### src/rtl/alu_pkg.sv
// Shared RV32I ALU decode constants: funct3 operation selects and the funct7 alternate-op bit.
package alu_pkg;

  localparam logic [2:0] F3_ADD  = 3'b000;
  localparam logic [2:0] F3_SLL  = 3'b001;
  localparam logic [2:0] F3_SLT  = 3'b010;
  localparam logic [2:0] F3_SLTU = 3'b011;
  localparam logic [2:0] F3_XOR  = 3'b100;
  localparam logic [2:0] F3_SR   = 3'b101;
  localparam logic [2:0] F3_OR   = 3'b110;
  localparam logic [2:0] F3_AND  = 3'b111;

  localparam int unsigned F7_ALT_BIT = 5;

endpackage

### src/rtl/alu_shifter.sv
// Logarithmic barrel shifter for SLL/SRL/SRA.
// Each amount bit enables one power-of-two stage.
module alu_shifter #(
  parameter int unsigned XLEN    = 32,
  parameter int unsigned SHAMT_W = 5
) (
  input  logic [XLEN-1:0]    a_i,
  input  logic [SHAMT_W-1:0] shamt_i,
  input  logic               dir_i,    // 0: left, 1: right
  input  logic               arith_i,  // right shifts only: fill with sign bit
  output logic [XLEN-1:0]    out_o
);

  logic [XLEN-1:0] ones;
  logic            fill;
  logic [XLEN-1:0] stage;

  assign ones = '1;
  assign fill = dir_i & arith_i & a_i[XLEN-1];

  always_comb begin
    stage = a_i;
    for (int unsigned i = 0; i < SHAMT_W; i++) begin
      if (shamt_i[i]) begin
        if (dir_i) begin
          // Zero-filled right shift, then OR in the vacated high bits for sign fill.
          stage = (stage >> (1 << i)) | (fill ? ~(ones >> (1 << i)) : '0);
        end else begin
          stage = stage << (1 << i);
        end
      end
    end
  end

  assign out_o = stage;

endmodule

### src/rtl/alu.sv
// RV32I integer ALU: decodes funct3/funct7 directly into one combinational 32-bit result.
// clk and rst exist only for datapath interface uniformity and do not affect Result.
module alu
  import alu_pkg::*;
#(
  parameter int unsigned XLEN    = 32,
  parameter int unsigned SHAMT_W = 5
) (
  input  logic [XLEN-1:0] A,
  input  logic [XLEN-1:0] B,
  input  logic [2:0]      funct3,
  input  logic [6:0]      funct7,
  output logic [XLEN-1:0] Result,
  input  logic            clk,
  input  logic            rst
);

  logic            alt;
  logic [XLEN-1:0] b_op;
  logic [XLEN-1:0] add_res;
  logic            lt_s;
  logic            lt_u;
  logic [XLEN-1:0] sll_res;
  logic [XLEN-1:0] sr_res;

  assign alt = funct7[F7_ALT_BIT];

  // Subtract as A + ~B + 1 so one adder serves both ADD and SUB.
  assign b_op    = (alt && funct3 == F3_ADD) ? ~B : B;
  assign add_res = A + b_op + {{(XLEN-1){1'b0}}, (alt && funct3 == F3_ADD)};

  assign lt_s = $signed(A) < $signed(B);
  assign lt_u = A < B;

  alu_shifter #(
    .XLEN    (XLEN),
    .SHAMT_W (SHAMT_W)
  ) u_sll (
    .a_i     (A),
    .shamt_i (B[SHAMT_W-1:0]),
    .dir_i   (1'b0),
    .arith_i (1'b0),
    .out_o   (sll_res)
  );

  alu_shifter #(
    .XLEN    (XLEN),
    .SHAMT_W (SHAMT_W)
  ) u_sr (
    .a_i     (A),
    .shamt_i (B[SHAMT_W-1:0]),
    .dir_i   (1'b1),
    .arith_i (alt),
    .out_o   (sr_res)
  );

  always_comb begin
    Result = '0;
    case (funct3)
      F3_ADD:  Result = add_res;
      F3_SLL:  Result = sll_res;
      F3_SLT:  Result = {{(XLEN-1){1'b0}}, lt_s};
      F3_SLTU: Result = {{(XLEN-1){1'b0}}, lt_u};
      F3_XOR:  Result = A ^ B;
      F3_SR:   Result = sr_res;
      F3_OR:   Result = A | B;
      F3_AND:  Result = A & B;
      default: Result = '0;
    endcase
  end

  logic unused_inputs;
  assign unused_inputs = ^{clk, rst, funct7[6], funct7[4:0], B[XLEN-1:SHAMT_W]};

endmodule

### config.mk
export PLATFORM = ihp-sg13g2
export DESIGN_NAME = alu
export DESIGN_NICKNAME = d
export VERILOG_FILES = /design/src/rtl/alu_pkg.sv /design/src/rtl/alu_shifter.sv /design/src/rtl/alu.sv
export SDC_FILE = /design/constraint.sdc
export NUM_CORES = 1
export LEC_CHECK = 0
export BUFFER_PORTS_ARGS = -buffer_cell sg13g2_buf_2
export CAP_MARGIN = 20
export CORE_MARGIN = 20
export CORE_UTILIZATION = 59
export DETAILED_ROUTE_END_ITERATION = 16
export PLACE_DENSITY_LB_ADDON = 0.25
export SETUP_SLACK_MARGIN = 0.4
export SYNTH_ARGS = -nofsm -noshare
export SYNTH_HDL_FRONTEND = slang
export SYNTH_SLANG_ARGS = --single-unit
### constraint.sdc
create_clock -name vclk -period 3.2
set_clock_uncertainty 0.2 [all_clocks]
set_input_delay 0.64 -clock vclk [all_inputs]
set_output_delay 0.64 -clock vclk [all_outputs]
set_load 0.005 [all_outputs]
==> metrics.txt, run 1 <==
Post-Syn Area per Cell approximately 10 um^2; # DRC 0; Ant. Diodes 0; CP Capture Type output port; num sequential 0; max-slew violations 0; Worst Path Class, Setup in -> out; Final Hold Viols 0; Initial Util around 60%; gr usage total 16.1%; Gate power share 100.0%; wire per inst approximately 27 um; Nets approximately 2200; total core area between 20000 and 30000 um^2; biggest cell delay along the critical path approximately 210 ps; Post-Route WL 55.6 mm; Tapcells 0; Internal a little over 600 uW; Synth Warn # 0; setup violators final 27; DRT Pass-1 Iters 5; worst slew pin tran between 200 and 300 ps; Max FO, Critical Path 7; initial antenna violation count 0; number of non-filler instances in the completed layout 2089; Die W roughly 210 um; global-route track usage on Metal3 approximately 24%; Metal3 wire len between 20 and 25 mm; # IOs ~110; Top pwr grp combinational logic; Power Density ~65 nW/um^2; # Max-Cap Violations 0; Synth Instances 1642; max frequency about 270 MHz; ranking of synthesized cells by area mux2_1 12%, o21ai_1 12%, nor2_1 8.9%, a21oi_1 7.8%, buf_1 7.5%; Post-DP HPWL between 40 and 50 mm; GR Util Metal4 approximately 1.6%; worst hold slack between 1000 and 1500 ps; die area approximately 42000 um^2; first-pass GRT wire length between 80 and 90 mm; share of layout cells above drive strength 1 13.8%; grt peak-use layer Metal2; Vias between 10000 and 15000; vias in the first global route ~13000; Reg area 0 um^2; drt first-iter violations between 1000 and 1500; Final period util 114%; CP max-delay cell and3_2; Reg power frac 0%; top cell type by total area after synthesis mux2_1; Buf+Inv Stages, Crit Path 7; failing checks setup timing; number of fill cells 1319; global-route Metal2 utilization roughly two fifths; drt via density 6.89; Port Buffers 100; max-fanout violation count 0; Final ANT Viol Nets 0; Max-slew headroom between 80% and 90%; Syn Nets 1718; WP data arrival about 2800 ps; GRT Residual Overflow 0; worst hold path type in -> out; worst path cell trace buf_8, or3_1, buf_8, buf_1, o21ai_1, and3_1, nand2_1, nor4_2, a221oi_1, buf_2, buf_1, buf_1, o21ai_1, and3_2, mux2_1, and3_1, a221oi_1, buf_2; Net Sw Power between 700 and 800 uW; Yosys cell types 37; comb pwr 1360 uW; seq pwr 0 uW; # clk buffers 0; Multi-input gate area between 10000 and 15000 um^2; Final WS setup -450 ps; Final Wtd Congestion slightly below 0.6; CP delay by family, top simple AND/OR/NAND/NOR gates; Synth top area share approximately 12%; Post-Syn Area roughly 16000 um^2; FP Rows between 40 and 50; post-synthesis sequential area ratio 0%; worst ir drop on vdd roughly 0.0030 V; Routed Metal4 length roughly 8.5 mm; worst path required time around 2400 ps; Pleak about 0.52 uW; post-route minimum period 3650 ps; RSZ-0062 raised after global routing yes; largest net degree at the start of global routing 9; outcome finished with violations; Setup crit start kind input pin; Metal2 WL roughly 24 mm; Cells after DPL ~2000; Area Overhead vs Synth 28.4%; crit-path most repeated cell buf_1; Switching Share between 50% and 60%; Die Y ~200 um
==> logic make-up (layout without fill, tap and decap cells) <==
kind of cell | count (synthesis) | in the layout | share of synthesized area [%]
and+or+nand+nor | 690 | 690 | 36.5
AOI/OAI and AO/OA | 485 | 485 | 29.9
buffers and inverters | 273 | 720 | 13.6
muxes | 110 | 110 | 12.5
xor gates and xnor gates | 84 | 84 | 7.51
==> worst paths after layout <==
path | startpoint | to | depth (start not counted)
worst max-delay path | funct3[1] | Result[31] | 18
worst min-delay path | B[30] | Result[31] | 5
==> cell usage in the layout (no fill, tap or decap), types with 11 or more instances in the layout <==
master | Yosys | routed
o21ai_1 | 216 | 216
nand4_1 | 22 | 22
nor2b_2 | 0 | 12
nor2b_1 | 52 | 40
a21o_1 | 33 | 32
a21oi_2 | 4 | 11
nor2_2 | 1 | 18
nor3_1 | 61 | 53
buf_2 | 29 | 153
nor3_2 | 5 | 13
or3_1 | 13 | 13
xnor2_1 | 78 | 78
a221oi_1 | 40 | 40
a21oi_1 | 140 | 133
a22oi_1 | 52 | 52
nand2_1 | 162 | 156
or2_1 | 16 | 16
nand3_1 | 45 | 45
buf_8 | 9 | 30
buf_16 | 2 | 14
buf_1 | 167 | 448
inv_1 | 59 | 58
mux2_1 | 108 | 108
and2_1 | 34 | 32
nor2_1 | 199 | 182
buf_4 | 7 | 16
nand2b_1 | 36 | 34
==> power groups by stage <==
stage / logic [uW] / clock network (uW) / registers [uW]
2_1_floorplan: 793 / 0 / 0
3_3_place_gp: 1170 / 0 / 0
3_5_place_dp: 1200 / 0 / 0
4_1_cts: 1260 / 0 / 0
5_1_grt: 1450 / 0 / 0
==> layout make-up <==
class / count / share of cell area [%]
Inverter: 59 / 1.55
Multi-Input combinational cell: 1369 / 68.6
Timing Repair Buffer: 661 / 29.8
==> through the flow <==
step	utilization, %	setup TNS (ps)	power, uW	setup slack (ps)	cell area (um^2)
2_1_floorplan	-	0	793	7.03	16300
6_report	77.4	-7980	1360	-450	20800
5_1_grt	77.4	-11560	1450	-596	20800
4_1_cts	75.1	-4650	1260	-319	20200
3_5_place_dp	72.0	-6380	1200	-446	19400
3_3_place_gp	72.0	-5210	1170	-359	19400
==> metal layers <==
metal   share of wire (%)  vias up
Metal5               0.35        -
Metal4                 15       34
Metal3                 41     1311
Metal2                 43     6480
Metal1                  -     6575
==> cell usage after synthesis (all sizes together) <==
cell,count
a21o,33
a21oi,144
nor2,200
o21ai,216
nand3,45
inv,59
nand4,22
nor2b,52
nor3,66
nand2,163
or2,16
mux2,108
or3,13
nand2b,36
buf,214
and4,4
nor4,12
nand3b,10
or4,6
xnor2,78
a221oi,40
mux4,2
a22oi,52
and2,34
xor2,6
and3,11
==> timing repair <==
item	4_1_cts	5_1_grt
cloned	0	0
endpoints found under the hold margin	0	0
gates resized for setup	118	53
hold buffers	0	0
pin swaps	58	78
setup buffers	20	31
endpoints found under the setup margin	32	32
(Power assumes the default switching activity.)
==> inputs of run 2 (changes only) <==
--- a/config.mk
+++ b/config.mk
@@ -8,7 +8,7 @@
 export BUFFER_PORTS_ARGS = -buffer_cell sg13g2_buf_2
 export CAP_MARGIN = 20
 export CORE_MARGIN = 20
-export CORE_UTILIZATION = 59
+export CORE_UTILIZATION = 61
 export DETAILED_ROUTE_END_ITERATION = 16
 export PLACE_DENSITY_LB_ADDON = 0.25
 export SETUP_SLACK_MARGIN = 0.4
==> constraint.sdc (replaced) <==
create_clock -name vclk -period 3.4
set_clock_uncertainty 0.2 [all_clocks]
set_input_delay 0.68 -clock vclk [all_inputs]
set_output_delay 0.68 -clock vclk [all_outputs]
set_load 0.005 [all_outputs]
==> run 2 against run 1 <==
Net effect:
- the run still ends with setup timing unresolved
- global-route usage is 0.29 points higher
- sequential share of layout area stayed put
- cell area is 0.54% lower
- sequential cell count stayed put
- total power is 5.2% lower
- die area is 2.6% lower
- cell count is 2.2% lower
- critical path depth is 2 higher
- worst hold slack better by 83 ps
- clock-buffer cell count stayed put
- via count is 0.76% higher
- first-iteration DRC count is 25% higher
==> metrics.txt, run 2 (synthesis results as in run 1) <==
drt first-iter violations ~1900; # clk buffers 0; worst path required time 2520 ps; # IOs between 100 and 150; Top pwr grp combinational logic; share of layout cells above drive strength 1 roughly 16%; max frequency ~260 MHz; Hold Buf Count CTS 0; Final Cell Area approximately 21000 um^2; number of non-filler instances in the completed layout about 2000; worst hold slack between 1500 and 2000 ps; Critical Path Source funct3[2]; Post-Route WL roughly 57 mm; die area ~41000 um^2; Final ANT Viol Nets 0; Ant. Diodes 0; CP Capture Type output port; CP max-delay cell a221oi_1; max-fanout violation count 0; Reg area 0 um^2; vias in the first global route around 12000; drt via density about 7.1; gr usage total between 10% and 20%; wire per inst around 28 um; # Max-Cap Violations 0; Switching Share a little under three fifths; final core occ approximately four fifths; Critical Path End Result[19]; Gate power share 100.0%; Reg power frac 0%; DRT Pass-1 Iters 5; Final period util 112%; first-pass GRT wire length approximately 80 mm; Vias ~15000; Internal ~580 uW; worst hold path type in -> out; setup violators final 27; Net Sw Power between 700 and 800 uW; initial antenna violation count 0; FP Rows 42; post-route minimum period around 3800 ps; Area Overhead vs Synth 27.7%; # DRC 0; GRT Residual Overflow 0; comb pwr between 1000 and 1500 uW; crit-path most repeated cell buf_2; Port Buffers 100; Max-slew headroom between 80% and 90%; Worst Path Class, Setup in -> out; Initial Util between 60 and 70%; max-slew violations 0; failing checks setup timing; Max FO, Critical Path 4; seq pwr 0 uW; Post-DP HPWL between 40 and 50 mm; Final Hold Viols 0; most frequent cells in the layout 382 x buf_1, 216 x o21ai_1, 181 x nor2_1, 168 x buf_2, 154 x nand2_1; worst path cell trace buf_16, buf_8, nor3_2, buf_8, buf_2, buf_8, nand3b_1, and2_1, a221oi_1, nand2b_1, a221oi_1, buf_2, buf_2, buf_1, nor2_2, mux2_1, nand2_2, xnor2_1, o21ai_1, buf_2; worst ir drop on vdd around 0.0016 V; num sequential 0; WP data arrival roughly 2900 ps; Setup crit start kind input pin; Die Y 203 um; RSZ-0062 raised after global routing yes; outcome finished with violations; worst slew pin tran about 310 ps; Nets ~2100; Power Density 62.3 nW/um^2; pre-CTS setup slack -482 ps; total core area 25800 um^2; commonest non-fill, non-tap cell in the layout buf_1; Final Wtd Congestion 0.629; Tapcells 0; Area after DPL ~19000 um^2; Cells after DPL around 2000; largest net degree at the start of global routing 9; Final WS setup -409 ps; Die W 203 um; Pleak around 0.49 uW; biggest cell delay along the critical path around 260 ps
-- run 2: cell types whose count changed in the layout (fill, tap and decap cells not counted), moves of 5 or more --
cell / before / now
nor2b_2: 12 / 7
a21oi_2: 11 / 18
a21oi_1: 133 / 126
buf_8: 30 / 36
nor2b_1: 40 / 45
buf_1: 448 / 382
buf_2: 153 / 168
-- run 2: power groups by stage --
stage	sequential [uW]	combinational [uW]	clock, uW
after global routing	0	1370	0
after CTS	0	1170	0
after detailed placement	0	1090	0
after global placement	0	1060	0
after floorplan	0	745	0
-- run 2: metal layers --
layer | vias up | GRT usage [%] | routed length [um]
Metal1 | 6471 | - | -
Metal2 | 6555 | 41.1 | 23800
Metal3 | 1446 | 23.8 | 23000
Metal4 | 37 | 3.19 | 9660
Metal5 | - | 0 | 230
-- run 2: timing repair --
item                                    in CTS  in global routing
gates cloned                                 0                  0
endpoints found under the setup margin      32                 32
resized for setup                          149                 75
pin swaps                                   95                 82
endpoints found under the hold margin        0                  0
setup buffers                               62                 30
-- run 2: per-stage QoR --
step,total power [uW],setup TNS [ps]
floorplan,745,0
global placement,1060,-6580
detailed placement,1090,-8000
CTS,1170,-4470
global route,1370,-11590
finish,1290,-7760
-- run 2: worst max-delay path: cells and delay by family --
kind | cells | cell delay (ps)
buf+inv | 9 | 880
simple gates | 6 | 580
compound gates | 3 | 520
mux | 1 | 140
xor+xnor | 1 | 130
-- run 2: worst min path at each step --
| stage | startpoint | end | slack (ps) | cells past startpoint |
|---|---|---|---|---|
| 2_1_floorplan | B[19] | Result[19] | 1380 | 3 |
| 3_3_place_gp | B[21] | Result[21] | 1570 | 6 |
| 3_5_place_dp | B[21] | Result[21] | 1590 | 6 |
| 4_1_cts | funct3[2] | Result[11] | 1570 | 5 |
| 5_1_grt | funct3[2] | Result[11] | 1610 | 5 |
| 6_report | funct3[2] | Result[11] | 1570 | 5 |
-- run 2: cell type report --
class	count	area, um^2
Fill cell	1144	5120
Inverter	59	325
Multi-Input combinational cell	1369	14400
Timing Repair Buffer	616	6010
==> inputs of run 3 (changes only) <==
--- a/config.mk
+++ b/config.mk
@@ -8,7 +8,7 @@
 export BUFFER_PORTS_ARGS = -buffer_cell sg13g2_buf_2
 export CAP_MARGIN = 20
 export CORE_MARGIN = 20
-export CORE_UTILIZATION = 61
+export CORE_UTILIZATION = 52
 export DETAILED_ROUTE_END_ITERATION = 16
 export PLACE_DENSITY_LB_ADDON = 0.25
 export SETUP_SLACK_MARGIN = 0.4
==> run 3 against run 2 <==
Net effect:
- critical path type unchanged
- sequential share of layout area stayed put
- worst hold slack better by 20 ps
- first-iteration DRC count is 22% lower
- global-route usage is 2.1 points lower
- maximum frequency is 1.8% higher
- largest cell class unchanged
- highest routed layer unchanged
- critical path depth is 2 lower
- via count is 4.6% lower
- the flow still finishes with violations (setup timing)
==> metrics.txt, run 3 (synthesis results as in run 1) <==
worst path required time 2520 ps; drt via density approximately 6.8; die area ~47000 um^2; Metal3 wire len 23.0 mm; Area Overhead vs Synth 27.4%; WP data arrival ~2900 ps; TNS Setup -5490 ps; # clk buffers 0; Reg power frac 0%; max-fanout violation count 0; number of fill cells 1722; Max-slew headroom 86.5%; # DRC 0; Final period util 110%; outcome finished with violations; Power Density ~62 nW/um^2; largest net degree at the start of global routing 9; Pleak 0.749 uW; Critical Path Source funct3[1]; Setup crit start kind input pin; Max FO, Critical Path 8; drt first-iter violations 1460; GRT Residual Overflow 0; Vias 13800; Routed Metal4 length roughly 6.6 mm; comb pwr 1270 uW; Worst Path Class, Setup in -> out; Final Wtd Congestion about 0.59; failing checks setup timing; Die Y about 220 um; post-route minimum period 3740 ps; RSZ-0062 raised after global routing yes; most frequent cells in the layout 392 x buf_1, 216 x o21ai_1, 184 x nor2_1, 163 x buf_2, 150 x nand2_1; Tapcells 0; commonest non-fill, non-tap cell in the layout buf_1; Net Sw Power roughly 690 uW; Ant. Diodes 0; Critical Path End Result[22]; Post-Route WL between 50 and 60 mm; CP Capture Type output port; Initial Util between 50 and 60%; Top pwr grp combinational logic; seq pwr 0 uW; worst hold path type in -> out; Port Buffers 100; Metal2 WL 24.7 mm; # IOs about 110; final core occ between 60% and 70%; Nets around 2100; share of layout cells above drive strength 1 between 10% and 20%; DRT Pass-1 Iters 5; FP Rows 46; setup violators final 24; vias in the first global route between 10000 and 15000; max frequency ~270 MHz; Final ANT Viol Nets 0; Final WS setup -342 ps; worst ir drop on vdd ~0.0011 V; first-pass GRT wire length 81.8 mm; Gate power share 100.0%; worst slew pin tran 339 ps; Post-DP HPWL ~44 mm; Final Hold Viols 0; wire per inst around 27 um; Die W around 220 um; Reg area 0 um^2; Switching Share 54.5%; num sequential 0; # Max-Cap Violations 0; total core area between 30000 and 40000 um^2; max-slew violations 0; initial antenna violation count 0; Internal 579 uW; gr usage total 14.4%
run 3: cell types whose count changed in the layout (fill, tap and decap cells not counted), sizes merged:
cell,delta
buf,-3
run 3: worst min-delay path by stage:
| stage | startpoint | endpoint | slack [ps] | depth (start not counted) |
|---|---|---|---|---|
| 2_1_floorplan | B[19] | Result[19] | 1380 | 3 |
| 3_3_place_gp | B[21] | Result[21] | 1570 | 6 |
| 3_5_place_dp | B[11] | Result[11] | 1580 | 6 |
| 4_1_cts | B[11] | Result[11] | 1580 | 6 |
| 5_1_grt | B[24] | Result[24] | 1630 | 6 |
| 6_report | B[11] | Result[11] | 1590 | 6 |
run 3: layout make-up:
class	count	area (um^2)	share of cell area (%)
timing repair buffer	613	6010	29.1
inverter	59	325	1.57
multi-input combinational	1369	14300	69.4
run 3: power groups by stage:
stage | logic, uW | registers [uW] | clock network (uW)
floorplan | 745 | 0 | 0
global placement | 1100 | 0 | 0
detailed placement | 1120 | 0 | 0
CTS | 1200 | 0 | 0
global route | 1360 | 0 | 0
run 3: worst max-delay path, stage by stage:
cell	delay [ps]
buf_16	60
or3_1	200
buf_1	90
buf_2	80
nor2_2	80
buf_8	110
mux2_1	160
a221oi_1	180
nand2b_1	120
a221oi_1	110
buf_2	150
o21ai_1	170
buf_1	120
a21oi_2	70
mux2_1	170
xnor2_1	90
o21ai_1	120
buf_2	110
run 3: metal layers:
metal   global-route usage (%)  vias to the layer above  part of all wire (%)
Metal3                    21.6                     1032                    42
Metal1                       -                     6475                     -
Metal4                    1.22                       16                    12
Metal5                       0                        -                  0.24
Metal2                    36.4                     6316                    45
run 3: per-stage QoR:
stage | power [uW] | cells | setup WS, ps | instance area (um^2) | hold slack [ps]
finish | 1270 | 2041 | -342 | 20700 | 1590
global route | 1360 | 2041 | -450 | 20700 | 1630
CTS | 1200 | 2023 | -300 | 20200 | 1580
detailed placement | 1120 | 1971 | -326 | 19000 | 1580
global placement | 1100 | 1971 | -288 | 19000 | 1570
floorplan | 745 | 1642 | 127 | 16300 | 1380
run 3: timing repair:
item	CTS	global route
resized for setup	135	51
hold buffers	0	0
pin swaps	85	68
setup buffers	52	18
setup endpoints to repair	32	32
